===== config.mk =====
export PLATFORM = asap7
export DESIGN_NAME = fpu_result_buffer
export DESIGN_NICKNAME = d
export VERILOG_FILES = /design/src/rtl/fpu_result_buffer.sv
export SDC_FILE = /design/constraint.sdc
export NUM_CORES = 1
export LEC_CHECK = 0
export ABC_AREA = 1
export ABC_CLOCK_PERIOD_IN_PS = 470
export BUFFER_PORTS_ARGS = -buffer_cell BUFx2_ASAP7_75t_R
export CAP_MARGIN = 20
export CORE_UTILIZATION = 25
export CORNER = TC
export CTS_BUF_LIST = BUFx8_ASAP7_75t_R
export CTS_CLUSTER_DIAMETER = 25
export DETAILED_ROUTE_END_ITERATION = 6
export GPL_ROUTABILITY_DRIVEN = 0
export SYNTH_ARGS = -nofsm -noshare
export SYNTH_HDL_FRONTEND = slang
export SYNTH_SLANG_ARGS = --single-unit

===== constraint.sdc =====
# times in ps, capacitances in fF
create_clock -name clk -period 470 [get_ports clk]
set_clock_uncertainty 20 [all_clocks]
set_input_delay 0 -clock clk [delete_from_list [all_inputs] [get_ports clk]]
set_output_delay 0 -clock clk [all_outputs]
set_load 2 [all_outputs]

===== src/rtl/fpu_result_buffer.sv =====
`default_nettype none
// ============================================================================
// fpu_result_buffer: first-word-fall-through FIFO of FPU {flags,result} with
// end-of-message tracking and sticky detection of results dropped when full.
// Rev 1.0
// ============================================================================
module fpu_result_buffer #(
  parameter int DATA_WIDTH = 32,
  parameter int FLAG_WIDTH = 8,
  parameter int DEPTH      = 8,
  parameter int CNT_WIDTH  = 16
) (
  input  logic                             clk,
  input  logic                             reset,
  input  logic                             in_valid,
  input  logic [DATA_WIDTH-1:0]            in_result,
  input  logic [FLAG_WIDTH-1:0]            in_flags,
  input  logic                             in_eom,
  output logic                             in_ready,
  output logic                             out_valid,
  output logic [FLAG_WIDTH+DATA_WIDTH-1:0] out_data,
  output logic                             out_eom,
  input  logic                             out_ready,
  output logic [$clog2(DEPTH):0]           count,
  output logic [CNT_WIDTH-1:0]             txn_count,
  output logic                             overflow_err,
  output logic                             drained
);

  localparam int AW = $clog2(DEPTH);
  localparam int PW = FLAG_WIDTH + DATA_WIDTH;

  typedef enum logic [1:0] {
    ST_RUN   = 2'd0,
    ST_FLUSH = 2'd1,
    ST_DONE  = 2'd2
  } state_t;

  state_t               state_q, state_d;
  logic [PW:0]          mem_q [DEPTH];
  logic [AW:0]          wr_ptr_q, wr_ptr_d;
  logic [AW:0]          rd_ptr_q, rd_ptr_d;
  logic [CNT_WIDTH-1:0] txn_q, txn_d;
  logic                 ovf_q, ovf_d;
  logic                 empty, full, push, pop;
  logic [PW:0]          head;

  // Extra pointer MSB distinguishes full from empty when the indices match.
  assign empty     = (wr_ptr_q == rd_ptr_q);
  assign full      = (wr_ptr_q[AW] != rd_ptr_q[AW]) &&
                     (wr_ptr_q[AW-1:0] == rd_ptr_q[AW-1:0]);
  assign head      = mem_q[rd_ptr_q[AW-1:0]];

  assign in_ready     = reset && (state_q == ST_RUN) && !full;
  assign out_valid    = !empty;
  assign out_data     = empty ? '0 : head[PW-1:0];
  assign out_eom      = !empty && head[PW];
  assign push         = in_valid && in_ready;
  assign pop          = out_valid && out_ready;
  assign count        = wr_ptr_q - rd_ptr_q;
  assign txn_count    = txn_q;
  assign overflow_err = ovf_q;
  assign drained      = (state_q == ST_DONE);

  always_comb begin
    state_d  = state_q;
    wr_ptr_d = wr_ptr_q + {{AW{1'b0}}, push};
    rd_ptr_d = rd_ptr_q + {{AW{1'b0}}, pop};
    txn_d    = txn_q + {{(CNT_WIDTH-1){1'b0}}, pop};
    ovf_d    = ovf_q | (in_valid && !in_ready);
    case (state_q)
      ST_RUN:   if (push && in_eom) state_d = ST_FLUSH;
      ST_FLUSH: if (pop && out_eom) state_d = ST_DONE;
      ST_DONE:  state_d = ST_DONE;
      default:  state_d = ST_RUN;
    endcase
  end

  always_ff @(posedge clk) begin
    if (!reset) begin
      state_q  <= ST_RUN;
      wr_ptr_q <= '0;
      rd_ptr_q <= '0;
      txn_q    <= '0;
      ovf_q    <= 1'b0;
    end else begin
      state_q  <= state_d;
      wr_ptr_q <= wr_ptr_d;
      rd_ptr_q <= rd_ptr_d;
      txn_q    <= txn_d;
      ovf_q    <= ovf_d;
    end
  end

  // Storage needs no reset: its contents are only visible while non-empty.
  always_ff @(posedge clk) begin
    if (push) mem_q[wr_ptr_q[AW-1:0]] <= {in_eom, in_flags, in_result};
  end

endmodule
`default_nettype wire


# Word-level counts from Yosys, hierarchy flattened
# Memories as Yosys holds them, arrays and structs flattened. A register that Yosys moved wholly into a read port is not among the register bits.
# Index checks and enable logic that the tools add are counted.
[op_classes]
n_reduce_logical = 14
n_bitwise = 1
n_addsub = 4
shifts = 0
magnitude_cmp = 0
eq_ne = 7
mux = 7
mul = 0
div = 0
[op_table]
columns = ["op", "n"]
rows = [
  ["$mux 40", 1],
  ["$add 16x1->16", 1],
  ["$logic_and 1x1->1", 9],
  ["$add 4x1->4", 2],
  ["$pmux 2 s3", 1],
  ["$eq 4x4->1", 1],
  ["$mux 2", 2],
  ["$sub 4x4->4", 1],
  ["$eq 3x3->1", 1],
  ["$logic_not 1->1", 3],
  ["$mux 3", 1],
  ["$eq 2x1->1 const B", 1],
  ["$eq 2x2->1 const B", 1],
  ["$logic_not 2->1", 1],
  ["$mux 1", 2],
  ["$ne 2x1->1 const B", 1],
  ["$ne 2x2->1 const B", 1],
  ["$reduce_and 2->1", 1],
  ["$ne 1x1->1", 1],
  ["$or 1x1->1", 1],
]
[totals]
inputBits = 45
mem_bits_rw = 328
register_bits = 27
latch_bits = 0
output_inout_bits = 65
wordCells = 39
rom_bits = 0
mem_count = 1
[mem_list]
columns = ["memory", "words", "word_bits", "read_ports", "rd_ports_with_merged_regs", "write_ports", "line_no", "text"]
rows = [
  ["mem_q", 8, 41, 1, 1, 1, "40", "logic [PW:0] mem_q [DEPTH];"],
]

# Longest topological paths before layout
# Gate-level depths: netlist (run 1).
[depth]
word_depth = 8
mapped_depth = 11
ltp_nobuf = 9

# Least setup slack after synthesis (run 1)
# Ideal clock, no wire load.
[synth_path]
path_type = "register -> register"
start = "register rd_ptr_q[2]"
end = "memory mem_q[0][0] (netlist name)"
slack_ps = 108.9
synth_period_minus_slack_ps = 361.1
path_buffers = 3
required_time_ps = 428.5
setup_ps = 21.5
stages_incl_launch_ff = 12
t_arrival_ps = 319.6
path_cell_list = "DFFHQNx1 > BUFx2 > XNOR2x2 > NAND2x1 > OAI21x1 > NOR2x1 > NAND2x1 > INVx1 > BUFx3 > BUFx2 > AO21x1 > OAI21x1"
[synth_via]
elab_chain_cells = 7
[synth_lines]
columns = ["element", "line_no", "text"]
rows = [
  ["from (decl)", "42", "logic [AW:0] rd_ptr_q, rd_ptr_d;"],
  ["from (signal assigned)", "89", "rd_ptr_q <= rd_ptr_d;"],
  ["$eq 3x3->1", "51", "(wr_ptr_q[AW-1:0] == rd_ptr_q[AW-1:0]);"],
  ["$logic_and 1x1->1", "50", "assign full = (wr_ptr_q[AW] != rd_ptr_q[AW]) &&"],
  ["$logic_not 1->1", "54", "assign in_ready = reset && (state_q == ST_RUN) && !full;"],
  ["$logic_and 1x1->1", "54", ""],
  ["$logic_and 1x1->1", "58", "assign push = in_valid && in_ready;"],
  ["$mux 1", "97", "if (push) mem_q[wr_ptr_q[AW-1:0]] <= {in_eom, in_flags, in_result};"],
  ["$mux 1 (implied by the code)", "97", ""],
  ["to (decl)", "40", ""],
]
# No other way between the ends.

# Worst setup path in the final report (run 1)
[layout_path]
start = "register rd_ptr_q[2]"
end = "output port out_data[38]"
[layout_via]
elab_chain_cells = 2
[layout_lines]
columns = ["element", "line_no", "text"]
rows = [
  ["$eq 4x4->1", "49", "assign empty = (wr_ptr_q == rd_ptr_q);"],
  ["$mux 40", "56", "assign out_data = empty ? '0 : head[PW-1:0];"],
  ["to (decl)", "21", "output logic [FLAG_WIDTH+DATA_WIDTH-1:0] out_data,"],
]
# No other way between the ends.

==> metrics.md, run 1 <==
| Metric | Value |
|---|---|
| Synth Warn # | 1 |
| CP startpoint kind | flop |
| Most frequent cells in the layout | AO21x1 (581), BUFx2 (411), DFFHQNx1 (350) |
| GRT overflow | 0 |
| Max Cap Viol | 0 |
| # diodes | 0 |
| Layout fillers | 4859 |
| Num CTS Buffers | 46 |
| # setup viols final | 0 |
| Number of global-route vias before repair | 18.85k |
| Peak supply drop | 2.467 mV |
| CP max FO | 43 |
| Worst path top cell family by delay | buffers and inverters |
| Commonest non-fill, non-tap cell in the layout | AO21x1 |
| Setup_tns | 0 ps |
| CTS root buffer | BUFx8 |
| Die area | 0.001208 mm^2 |
| Hpwl dp | 3959 um |
| Latest clock arrival within the worst-skew pair | 88 ps |
| Synth Register Bits | 355 |
| Vias/cell | 7.395 |
| Antenna Violating Nets Remaining | 0 |
| RSZ-0062 raised after global routing | no |
| CP bufs+invs | 4 |
| Worst Setup End Kind | primary output |
| Layout area overhead | 14.69% |
| Max Clock Freq | 2220 MHz |
| # IOs | 110 |
| Crit path top cell by count | BUFx3 |
| Crit Path Class | reg -> out |
| Die Width | 34.76 um |
| Critical Path RT | 450 ps |
| WL per Instance | 2.463 um |
| GRT Util Overall | 6.659% |
| Share of layout cells above drive strength 1 | 22.56% |
| Vias post-DR | 20.50k |
| First-pass GRT wire length | 10320 um |
| Synthesized cell area | 268.4 um^2 |
| Pin count of the biggest net entering global routing | 115 |
| Endpoints failing hold | 0 |
| First-pass DRT Iterations | 4 |
| Power Density | 8010 mW/mm^2 |
| Row Count | 121 |
| Max Slew Vio Count | 0 |
| I/O Buffers | 109 |
| Post-synth cell types | 25 |
| CTS tree | built |
| Setup slack, reg-to-reg | 50 ps |
| HP Class | in -> reg |
| Slew HR | 21.52% |
| Synth Instances | 2136 |
| Setup fix buffers added after clock tree synthesis | 0 |
| # DRC | 0 |
| Final setup margin | 19.64 ps |
| Leak pwr | 0.2789 uW |
| Hold buffer count at CTS | 302 |
| Syn nets | 2183 |
| Routed wire length | 6827 um |
| XOR/XNOR Fraction of Synth Area | 0.5976% |
| Largest family of logic cells by synthesized area | compound AO/OA/AOI/OAI gates |
| Critical path arrival | 430 ps |
| Slowest stage cell, crit path | DFFHQNx2 |
| Worst Tran Pin Value | 251.1 ps |
| Adder-cell share of the synthesized area | 0.1521% |
| Die Ht | 34.76 um |
| Core box area | 0.001069 mm^2 |
| Htree depth | 2 |
| Slowest Stage Delay on Critical Path | 66 ps |
| Clock Sinks | 355 |
| Period minus WS final | 450.4 ps |
| Complex-gate fraction of the synthesized area | 32.80% |
| CTS clk-pin slew, worst paths | 16 ps |
| Status | finished clean |
| Iteration-0 DRC Markers | 465 |
| Post-synthesis simple-gate area fraction | 19.23% |
| Sequential share of the synthesized area | 38.57% |
| Post-CTS sizing | 0 |
| Final net count | 2482 |
| Initial core utilization | 25.10% |
| CP cell instances | BUFx3 -> INVx2 -> BUFx3 -> AND3x1 -> NOR2x1 -> BUFx2 |
| Clock Tree Buf Depth | 3 |
| Fin crit share | 95.82% |
| Syn Area/Cell | 0.1256 um^2 |
| Pre-CTS worst setup slack | 58.08 ps |
[synthesized netlist by cell type (all sizes together)]
| master | n | area, um^2 |
|---|---|---|
| AND2 | 10 | 0.8748 |
| AND3 | 53 | 4.636 |
| AND4 | 2 | 0.2041 |
| AO21 | 581 | 50.83 |
| AO32 | 40 | 4.666 |
| AOI21 | 16 | 1.866 |
| AOI211 | 1 | 0.1750 |
| BUF | 208 | 15.83 |
| DFFHQN | 355 | 103.5 |
| FA | 2 | 0.4082 |
| INV | 168 | 7.363 |
| NAND2 | 182 | 15.98 |
| NAND3 | 96 | 15.53 |
| NOR2 | 68 | 6.007 |
| OA21 | 4 | 0.4082 |
| OAI21 | 258 | 30.09 |
| OR4 | 82 | 8.369 |
| XNOR2 | 4 | 0.6415 |
| XOR2 | 6 | 0.9623 |
[tightest hold or removal path, stage by stage]
cell	delay, ps
BUFx2	16
BUFx2	18
BUFx2	18
BUFx2	18
BUFx2	24
NAND3x1	20
NAND2x1	10
[state kept, by name, summed over array words and instances (netlist names)]
signal	flops
mem_q	328
overflow_err	1
rd_ptr_q	4
state_q	2
txn_count	16
wr_ptr_q	4
[cell families (layout without fill, tap and decap cells)]
family,after synthesis,count (layout)
fa+ha+maj,2,2
buf+inv,376,709
simple gates,493,493
compound gates,900,900
flops,355,355
xor+xnor,10,10
[path summary, 6_finish.rpt]
| path | start | endpoint | cells past startpoint |
|---|---|---|---|
| max | rd_ptr_q[2] | out_data[38] | 6 |
| min | in_eom | mem_q[2][40] | 7 |
| max reg2reg | wr_ptr_q[2] | mem_q[2][10] | 11 |
| min reg2reg | mem_q[2][25] | mem_q[2][25] | 3 |
[power by group]
part           switching, uW  internal [uW]
registers               60.6           1090
logic                    306            268
clock network            346            389
total                    713           1750
[per-layer routing]
layer / GRT usage (%) / share of wire (%) / routed length [um] / up-vias
M6: 0 / 0 / 0 / 0
M3: 13.90 / 50 / 3395 / 952
M5: 1.205 / 2.5 / 172 / 0
M2: 15.68 / 40 / 2701 / 11430
M4: 1.453 / 8.2 / 557 / 158
M1: - / - / - / 7955
M7: 0 / 0 / 0 / -
[metrics by stage]
step	power [uW]	hold WS (ps)	util [%]	cell area [um^2]	cells
finish	2465	5.252	28.79	307.8	2772
global route	2546	3.440	28.79	307.8	2772
CTS	2482	0.7369	28.79	307.8	2772
detailed placement	1717	17.35	25.70	274.8	2388
global placement	1714	16.77	25.70	274.8	2388
floorplan	1616	-12.67	-	268.4	2136
[layout make-up]
type | count | area [um^2] | share of cell area, %
Inverter | 168 | 7.494 | 2.435
Timing Repair Buffer | 459 | 35.21 | 11.44
Sequential cell | 355 | 103.6 | 33.67
Clock buffer | 52 | 9.098 | 2.956
Clock inverter | 30 | 1.881 | 0.6111
Multi-Input combinational cell | 1405 | 141.6 | 46.02
Tap cell | 303 | 8.835 | 2.871
Power figures use the tool's default switching activity.
==> inputs of run 2 (changes only) <==
Settings changed: REMOVE_ABC_BUFFERS set to 1.
==> run 2 against run 1 <==
Against the previous run: global-route usage up 0.086 points; clock power about the same; register-to-register slack worse by 19 ps; sequential share of layout area down 0.13 points; fmax down 1.4%; combinational power about the same; power about the same; sequential power about the same; first-iteration DRC count down 13%; utilization up 0.11 points; flip-flop and latch count unchanged; via count unchanged; highest routed layer unchanged.
==> metrics.md, run 2 (same netlist as run 1, synthesis figures left out) <==
| Metric | Value |
|---|---|
| CTS clk-pin slew, worst paths | 15 ps (about the same) |
| Die area | 0.001208 mm^2 (unchanged) |
| Share of layout cells above drive strength 1 | 22.97% (+0.41 points) |
| Critical Path RT | 450 ps (about the same) |
| CP max FO | 167 (+290%) |
| I/O Buffers | 109 (unchanged) |
| Pre-CTS worst setup slack | 58.11 ps (+0.02770 ps) |
| M4 usage | 1.978% (+0.53 points) |
| Layout fillers | 4939 (+1.6%) |
| Slew HR | 28.48% (+7.0 points) |
| Slowest stage cell, crit path | DFFHQNx3 |
| Final setup margin | 13.45 ps (-6.186 ps) |
| Fin crit share | 97.14% (+1.3 points) |
| Core box area | 0.001069 mm^2 (unchanged) |
| CTS tree | built |
| Setup fix buffers added after clock tree synthesis | 0 (unchanged) |
| Commonest non-fill, non-tap cell in the layout | AO21x1 |
| Slowest Stage Delay on Critical Path | 77 ps (+12 ps) |
| Endpoints failing hold | 0 (unchanged) |
| Layout area overhead | 15.13% |
| Final hold slack | 8.963 ps (+3.711 ps) |
| Worst Setup End Kind | primary output |
| Clock Tree Buf Depth | 3 (unchanged) |
| CP startpoint kind | flop |
| Routed wire length | 6916 um (+1.3%) |
| Setup_tns | 0 ps (unchanged) |
| Vias/cell | 7.384 (-0.14%) |
| Status | finished clean |
| Num CTS Buffers | 45 (-2.2%) |
| Die Width | 34.76 um (unchanged) |
| Max Clock Freq | 2190 MHz (-1.4%) |
| HP Class | in -> reg |
| M3 Track Usage GR | 13.06% (-0.84 points) |
| # diodes | 0 (unchanged) |
| GRT Util Overall | 6.744% (+0.086 points) |
| Clock Sinks | 355 (unchanged) |
| Initial core utilization | 25.10% (unchanged) |
| M2 Track Usage GR | 16.46% (+0.79 points) |
| Number of flip-flops in the largest register | 328 (unchanged) |
| Hpwl dp | 3880 um (-2.0%) |
| Final net count | 2489 (+0.28%) |
| # IOs | 110 (unchanged) |
| Worst Tran Pin Value | 228.9 ps (-22.28 ps) |
| Number of global-route vias before repair | 18.61k (-1.3%) |
| First-pass GRT wire length | 10380 um (+0.56%) |
| Worst path top cell family by delay | flip-flops |
| Vias post-DR | 20.50k (unchanged) |
| First-pass DRT Iterations | 4 (unchanged) |
| Period minus WS final | 456.5 ps (+6.186 ps) |
| CP bufs+invs | 2 (-2) |
| Antenna Violating Nets Remaining | 0 (unchanged) |
| Row Count | 121 (unchanged) |
| # setup viols final | 0 (unchanged) |
| Max Slew Vio Count | 0 (unchanged) |
| GRT overflow | 0 (unchanged) |
| Pin count of the biggest net entering global routing | 168 (+46%) |
| Critical path arrival | 437 ps (+6 ps) |
| Power Density | 7976 mW/mm^2 (-0.43%) |
| CTS root buffer | BUFx8 |
| Crit Path Class | reg -> out |
| RSZ-0062 raised after global routing | no |
| Latest clock arrival within the worst-skew pair | 88 ps (about the same) |
| Iteration-0 DRC Markers | 405 (-13%) |
| Max Cap Viol | 0 (unchanged) |
| Leak pwr | 0.2829 uW (+1.4%) |
| Most frequent cells in the layout | AO21x1 (581), BUFx2 (416), DFFHQNx1 (350) |
| Htree depth | 2 (unchanged) |
| Crit path top cell by count | FAx1 |
| CP cell instances | BUFx12f -> NOR2x1 -> FAx1 -> FAx1 -> XOR2x2 -> BUFx2 |
| # DRC | 0 (unchanged) |
| GR peak layer | M2 |
| Utilization after layout | 28.90% (+0.11 points) |
| WL per Instance | 2.491 um (+1.2%) |
| Die Ht | 34.76 um (unchanged) |
| Peak supply drop | 2.593 mV (+5.1%) |
run 2: path summary, 6_finish.rpt:
kind / start / end / slack (ps) / cells past startpoint
worst min register to register: mem_q[6][18] / mem_q[6][18] / 42 / 3
worst max register to register: rd_ptr_q[0] / txn_count[8] / 31 / 11
worst min-delay path: in_result[22] / mem_q[2][22] / 9 / 8
worst max-delay path: rd_ptr_q[0] / count[3] / 13 / 6
run 2: area by class of cell:
type	instances	area [um^2]	share of cell area, %
Clock buffer	52	9.098	2.945
Clock inverter	26	1.502	0.4861
Timing Repair Buffer	467	36.68	11.87
Multi-Input combinational cell	1405	141.6	45.84
Inverter	168	7.582	2.454
Tap cell	303	8.835	2.860
Sequential cell	355	103.6	33.54
run 2: per-layer routing:
metal  wire, um  share of wire (%)
M2         2851                 41
M3         3193                 46
M4          677                9.8
M5          193                2.8
M6            0                  0
M7            0                  0
run 2: through the flow:
step           std cells  area, um^2  power, uW
6_report            2776       309.0       2464
5_1_grt             2776       309.0       2547
4_1_cts             2776       308.9       2480
3_5_place_dp        2391       275.8       1720
3_3_place_gp        2391       275.8       1717
2_1_floorplan       1928       252.5       1603
run 2: worst min-delay path, stage by stage:
cell and delay [ps]:
BUFx2 15, BUFx2 17, BUFx2 17, BUFx2 17, BUFx2 17, BUFx2 21, NAND3x1 17, NAND2x1 10
run 2: repair_timing:
| action | 4_1_cts | 5_1_grt |
|---|---|---|
| endpoints found under the setup margin | 36 | 30 |
| gates cloned | 0 | 0 |
| resized for setup | 5 | 4 |
| hold buffers | 307 | 0 |
| endpoints found under the hold margin | 355 | 0 |
run 2: where the power goes:
part	switching [uW]	internal (uW)
clock network	345	388
registers	61.0	1090
logic	307	269
total	713	1750
==> inputs of run 3 (changes only) <==
Settings changed: BUFFER_PORTS_ARGS -buffer_cell BUFx2_ASAP7_75t_R to -buffer_cell BUFx3_ASAP7_75t_R.
==> run 3 against run 2 <==
Against the previous run: the run now ends with slew limit, setup timing unresolved; critical endpoint is now out_data[1]; clock power is 7.1% higher; die area stayed put; hold slack worse by 1.0 ps; largest power group unchanged; first-iteration DRC count is 4.9% lower; sequential share of layout area is 0.40 points lower; register-to-register slack better by 5 ps; count of clock-buffer cells in the layout is 8 higher; critical path depth is 1 higher; final cell count is 0.40% higher.
==> metrics.md, run 3 (same netlist as run 1, synthesis figures left out) <==
| Metric | Value |
|---|---|
| Status | finished, violations left |
| Violated checks | slew limit, setup timing |
| Die area | 0.001208 mm^2 (unchanged) |
| Power Density | 8168 mW/mm^2 (+2.4%) |
| Net Sw Power | 720.8 uW (+1.1%) |
| GRT overflow | 0 (unchanged) |
| Share of layout cells above drive strength 1 | 23.43% (+0.46 points) |
| Layout fillers | 4942 (+0.061%) |
| Utilization after layout | 29.24% (+0.35 points) |
| CP cell instances | BUFx12f -> BUFx16f -> AO21x1 -> AO21x1 -> AO32x1 -> NOR2x1 -> BUFx3 |
| Max Cap Viol | 0 (unchanged) |
| Die Ht | 34.76 um (unchanged) |
| # setup viols final | 41 (+41) |
| First-pass GRT wire length | 10590 um (+2.0%) |
| Total Power | 2554 uW (+3.6%) |
| Worst Setup End Kind | primary output |
| Slew HR | -12.57% (-41 points) |
| Fin crit share | 107.8% (+11 points) |
| # IOs | 110 (unchanged) |
| Worst path top cell family by delay | buffers and inverters |
| Final hold slack | 7.919 ps (-1.044 ps) |
| Period minus WS final | 506.7 ps (+50.19 ps) |
| Htree depth | 2 (unchanged) |
| CTS root buffer | BUFx8 |
| Die Width | 34.76 um (unchanged) |
| GRT Util Overall | 6.869% (+0.12 points) |
| I/O Buffers | 109 (unchanged) |
| M4 wire length | 678 um (+0.15%) |
| Number of flip-flops in the largest register | 328 (unchanged) |
| Commonest non-fill, non-tap cell in the layout | AO21x1 |
| HP Class | in -> reg |
| Switch share | 28.23% (-0.71 points) |
| Num CTS Buffers | 45 (unchanged) |
| Row Count | 121 (unchanged) |
| Clock Sinks | 355 (unchanged) |
| Critical Path RT | 450 ps (about the same) |
| Crit Path Class | reg -> out |
| Finished Cell Area | 312.7 um^2 (+1.2%) |
| Slowest Stage Delay on Critical Path | 79 ps (about the same) |
| Vias post-DR | 20.79k (+1.4%) |
| Cell Area, Placed | 276.7 um^2 (+0.33%) |
| Layout area overhead | 16.51% |
| # DRC | 0 (unchanged) |
| Sequential share of power | 45.2% (-1.7 points) |
| Iteration-0 DRC Markers | 385 (-4.9%) |
| Latest clock arrival within the worst-skew pair | 87 ps (about the same) |
| Endpoints failing hold | 0 (unchanged) |
| Clock Tree Buf Depth | 3 (unchanged) |
| Leak pwr | 0.2896 uW (+2.4%) |
| CTS clk-pin slew, worst paths | 17 ps (about the same) |
| Peak supply drop | 3.053 mV (+18%) |
| Hpwl dp | 3982 um (+2.6%) |
| Vias/cell | 7.459 (+1.0%) |
| Fin cells | 2787 (+0.40%) |
| Post-route M2 wirelength | 2896 um (+1.6%) |
| Core box area | 0.001069 mm^2 (unchanged) |
| Combinational Power Share | 24.0% (+0.6 points) |
| Max Slew Vio Count | 67 (+67) |
| CP bufs+invs | 3 (+1) |
| Pin count of the biggest net entering global routing | 123 (-27%) |
| # diodes | 0 (unchanged) |
| Most frequent cells in the layout | AO21x1 (581), DFFHQNx1 (350), BUFx2 (307) |
| Final net count | 2495 (+0.24%) |
| Slowest stage cell, crit path | DFFHQNx3 |
| Max Clock Freq | 1973 MHz (-9.9%) |
| CTS tree | built |
| CP Depth | 7 (+1) |
| CP max FO | 125 (-25%) |
| Clk network pwr share | 30.7% (+1.0 points) |
| Antenna Violating Nets Remaining | 0 (unchanged) |
| Number of global-route vias before repair | 18.82k (+1.2%) |
| Worst Tran Pin Value | 360.2 ps (+131.4 ps) |
| First-pass DRT Iterations | 4 (unchanged) |
| Initial core utilization | 25.10% (unchanged) |
| Crit path top cell by count | AO21x1 |
| R2R depth | 10 (-1) |
| M3 WL | 3382 um (+5.9%) |
| WL per Instance | 2.554 um (+2.5%) |
| CP startpoint kind | flop |
| Routed wire length | 7118 um (+2.9%) |
| Final setup margin | -36.73 ps (-50.19 ps) |
| Worst Hold Depth | 7 (-1) |
| Placed Cells | 2392 (+0.042%) |
| Critical path arrival | 487 ps (+50 ps) |
| Internal | 1833 uW (+4.7%) |
run 3: cell types whose count changed in the layout (fill, tap and decap cells not counted), moves of 2 or more:
cell     previous run  this run
BUFx6f             19        10
INVx2               6         9
INVx1             177       174
BUFx10              5         2
BUFx8              52        61
BUFx12f             1         3
INVx6               3         0
BUFx2             416       307
BUFx3              25       147
run 3: area by class of cell:
| type | instances | area (um^2) | share of cell area (%) |
|---|---|---|---|
| Clock buffer | 60 | 10.50 | 3.358 |
| Clock inverter | 23 | 1.283 | 0.4104 |
| Inverter | 168 | 7.873 | 2.518 |
| Multi-Input combinational cell | 1405 | 141.6 | 45.30 |
| Sequential cell | 355 | 103.6 | 33.14 |
| Tap cell | 303 | 8.835 | 2.826 |
| Timing Repair Buffer | 471 | 38.39 | 12.28 |
| Timing Repair inverter | 2 | 0.5103 | 0.1632 |
run 3: layer usage:
| layer | share of wire, % | GRT usage, % | vias to the layer above |
|---|---|---|---|
| M1 | - | - | 7984 |
| M2 | 41 | 16.69 | 11550 |
| M3 | 48 | 13.80 | 1116 |
| M4 | 9.5 | 1.723 | 140 |
| M5 | 2.2 | 1.171 | 0 |
| M6 | 0 | 0 | 0 |
| M7 | 0 | 0 | - |
run 3: metrics by stage:
stage               TNS [ps]  setup WS, ps
floorplan            -489195         -1634
global placement           0         43.25
detailed placement         0         40.29
CTS                        0         2.860
global route          -331.8        -20.95
finish                -885.2        -36.73
run 3: final timing paths:
kind | from | end | slack [ps]
worst max-delay path | rd_ptr_q[0] | out_data[1] | -37
worst min-delay path | in_valid | wr_ptr_q[0] | 8
worst max register to register | rd_ptr_q[0] | state_q[0] | 36
worst min register to register | mem_q[2][21] | mem_q[2][21] | 42
run 3: timing repair:
| item | 4_1_cts | 5_1_grt |
|---|---|---|
| setup buffers | 0 | 2 |
| pin swaps | 0 | 0 |
| hold buffers | 307 | 0 |
| cloned | 0 | 3 |
| resized for setup | 17 | 16 |
| hold endpoints to repair | 355 | 0 |
| endpoints found under the setup margin | 41 | 27 |
run 3: power by group through the flow:
| stage | sequential (uW) | clock [uW] | combinational [uW] |
|---|---|---|---|
| 2_1_floorplan | 1190 | 0 | 411 |
| 3_3_place_gp | 1180 | 0 | 550 |
| 3_5_place_dp | 1180 | 0 | 552 |
| 4_1_cts | 1160 | 792 | 606 |
| 5_1_grt | 1160 | 824 | 647 |
| 6_report | 1160 | 785 | 614 |
run 3: worst min-delay path, cell delays in order:
cell and delay (ps):
BUFx2 15, BUFx2 18, BUFx2 18, BUFx3 16, BUFx2 23, AO21x1 23
AND3x1 15
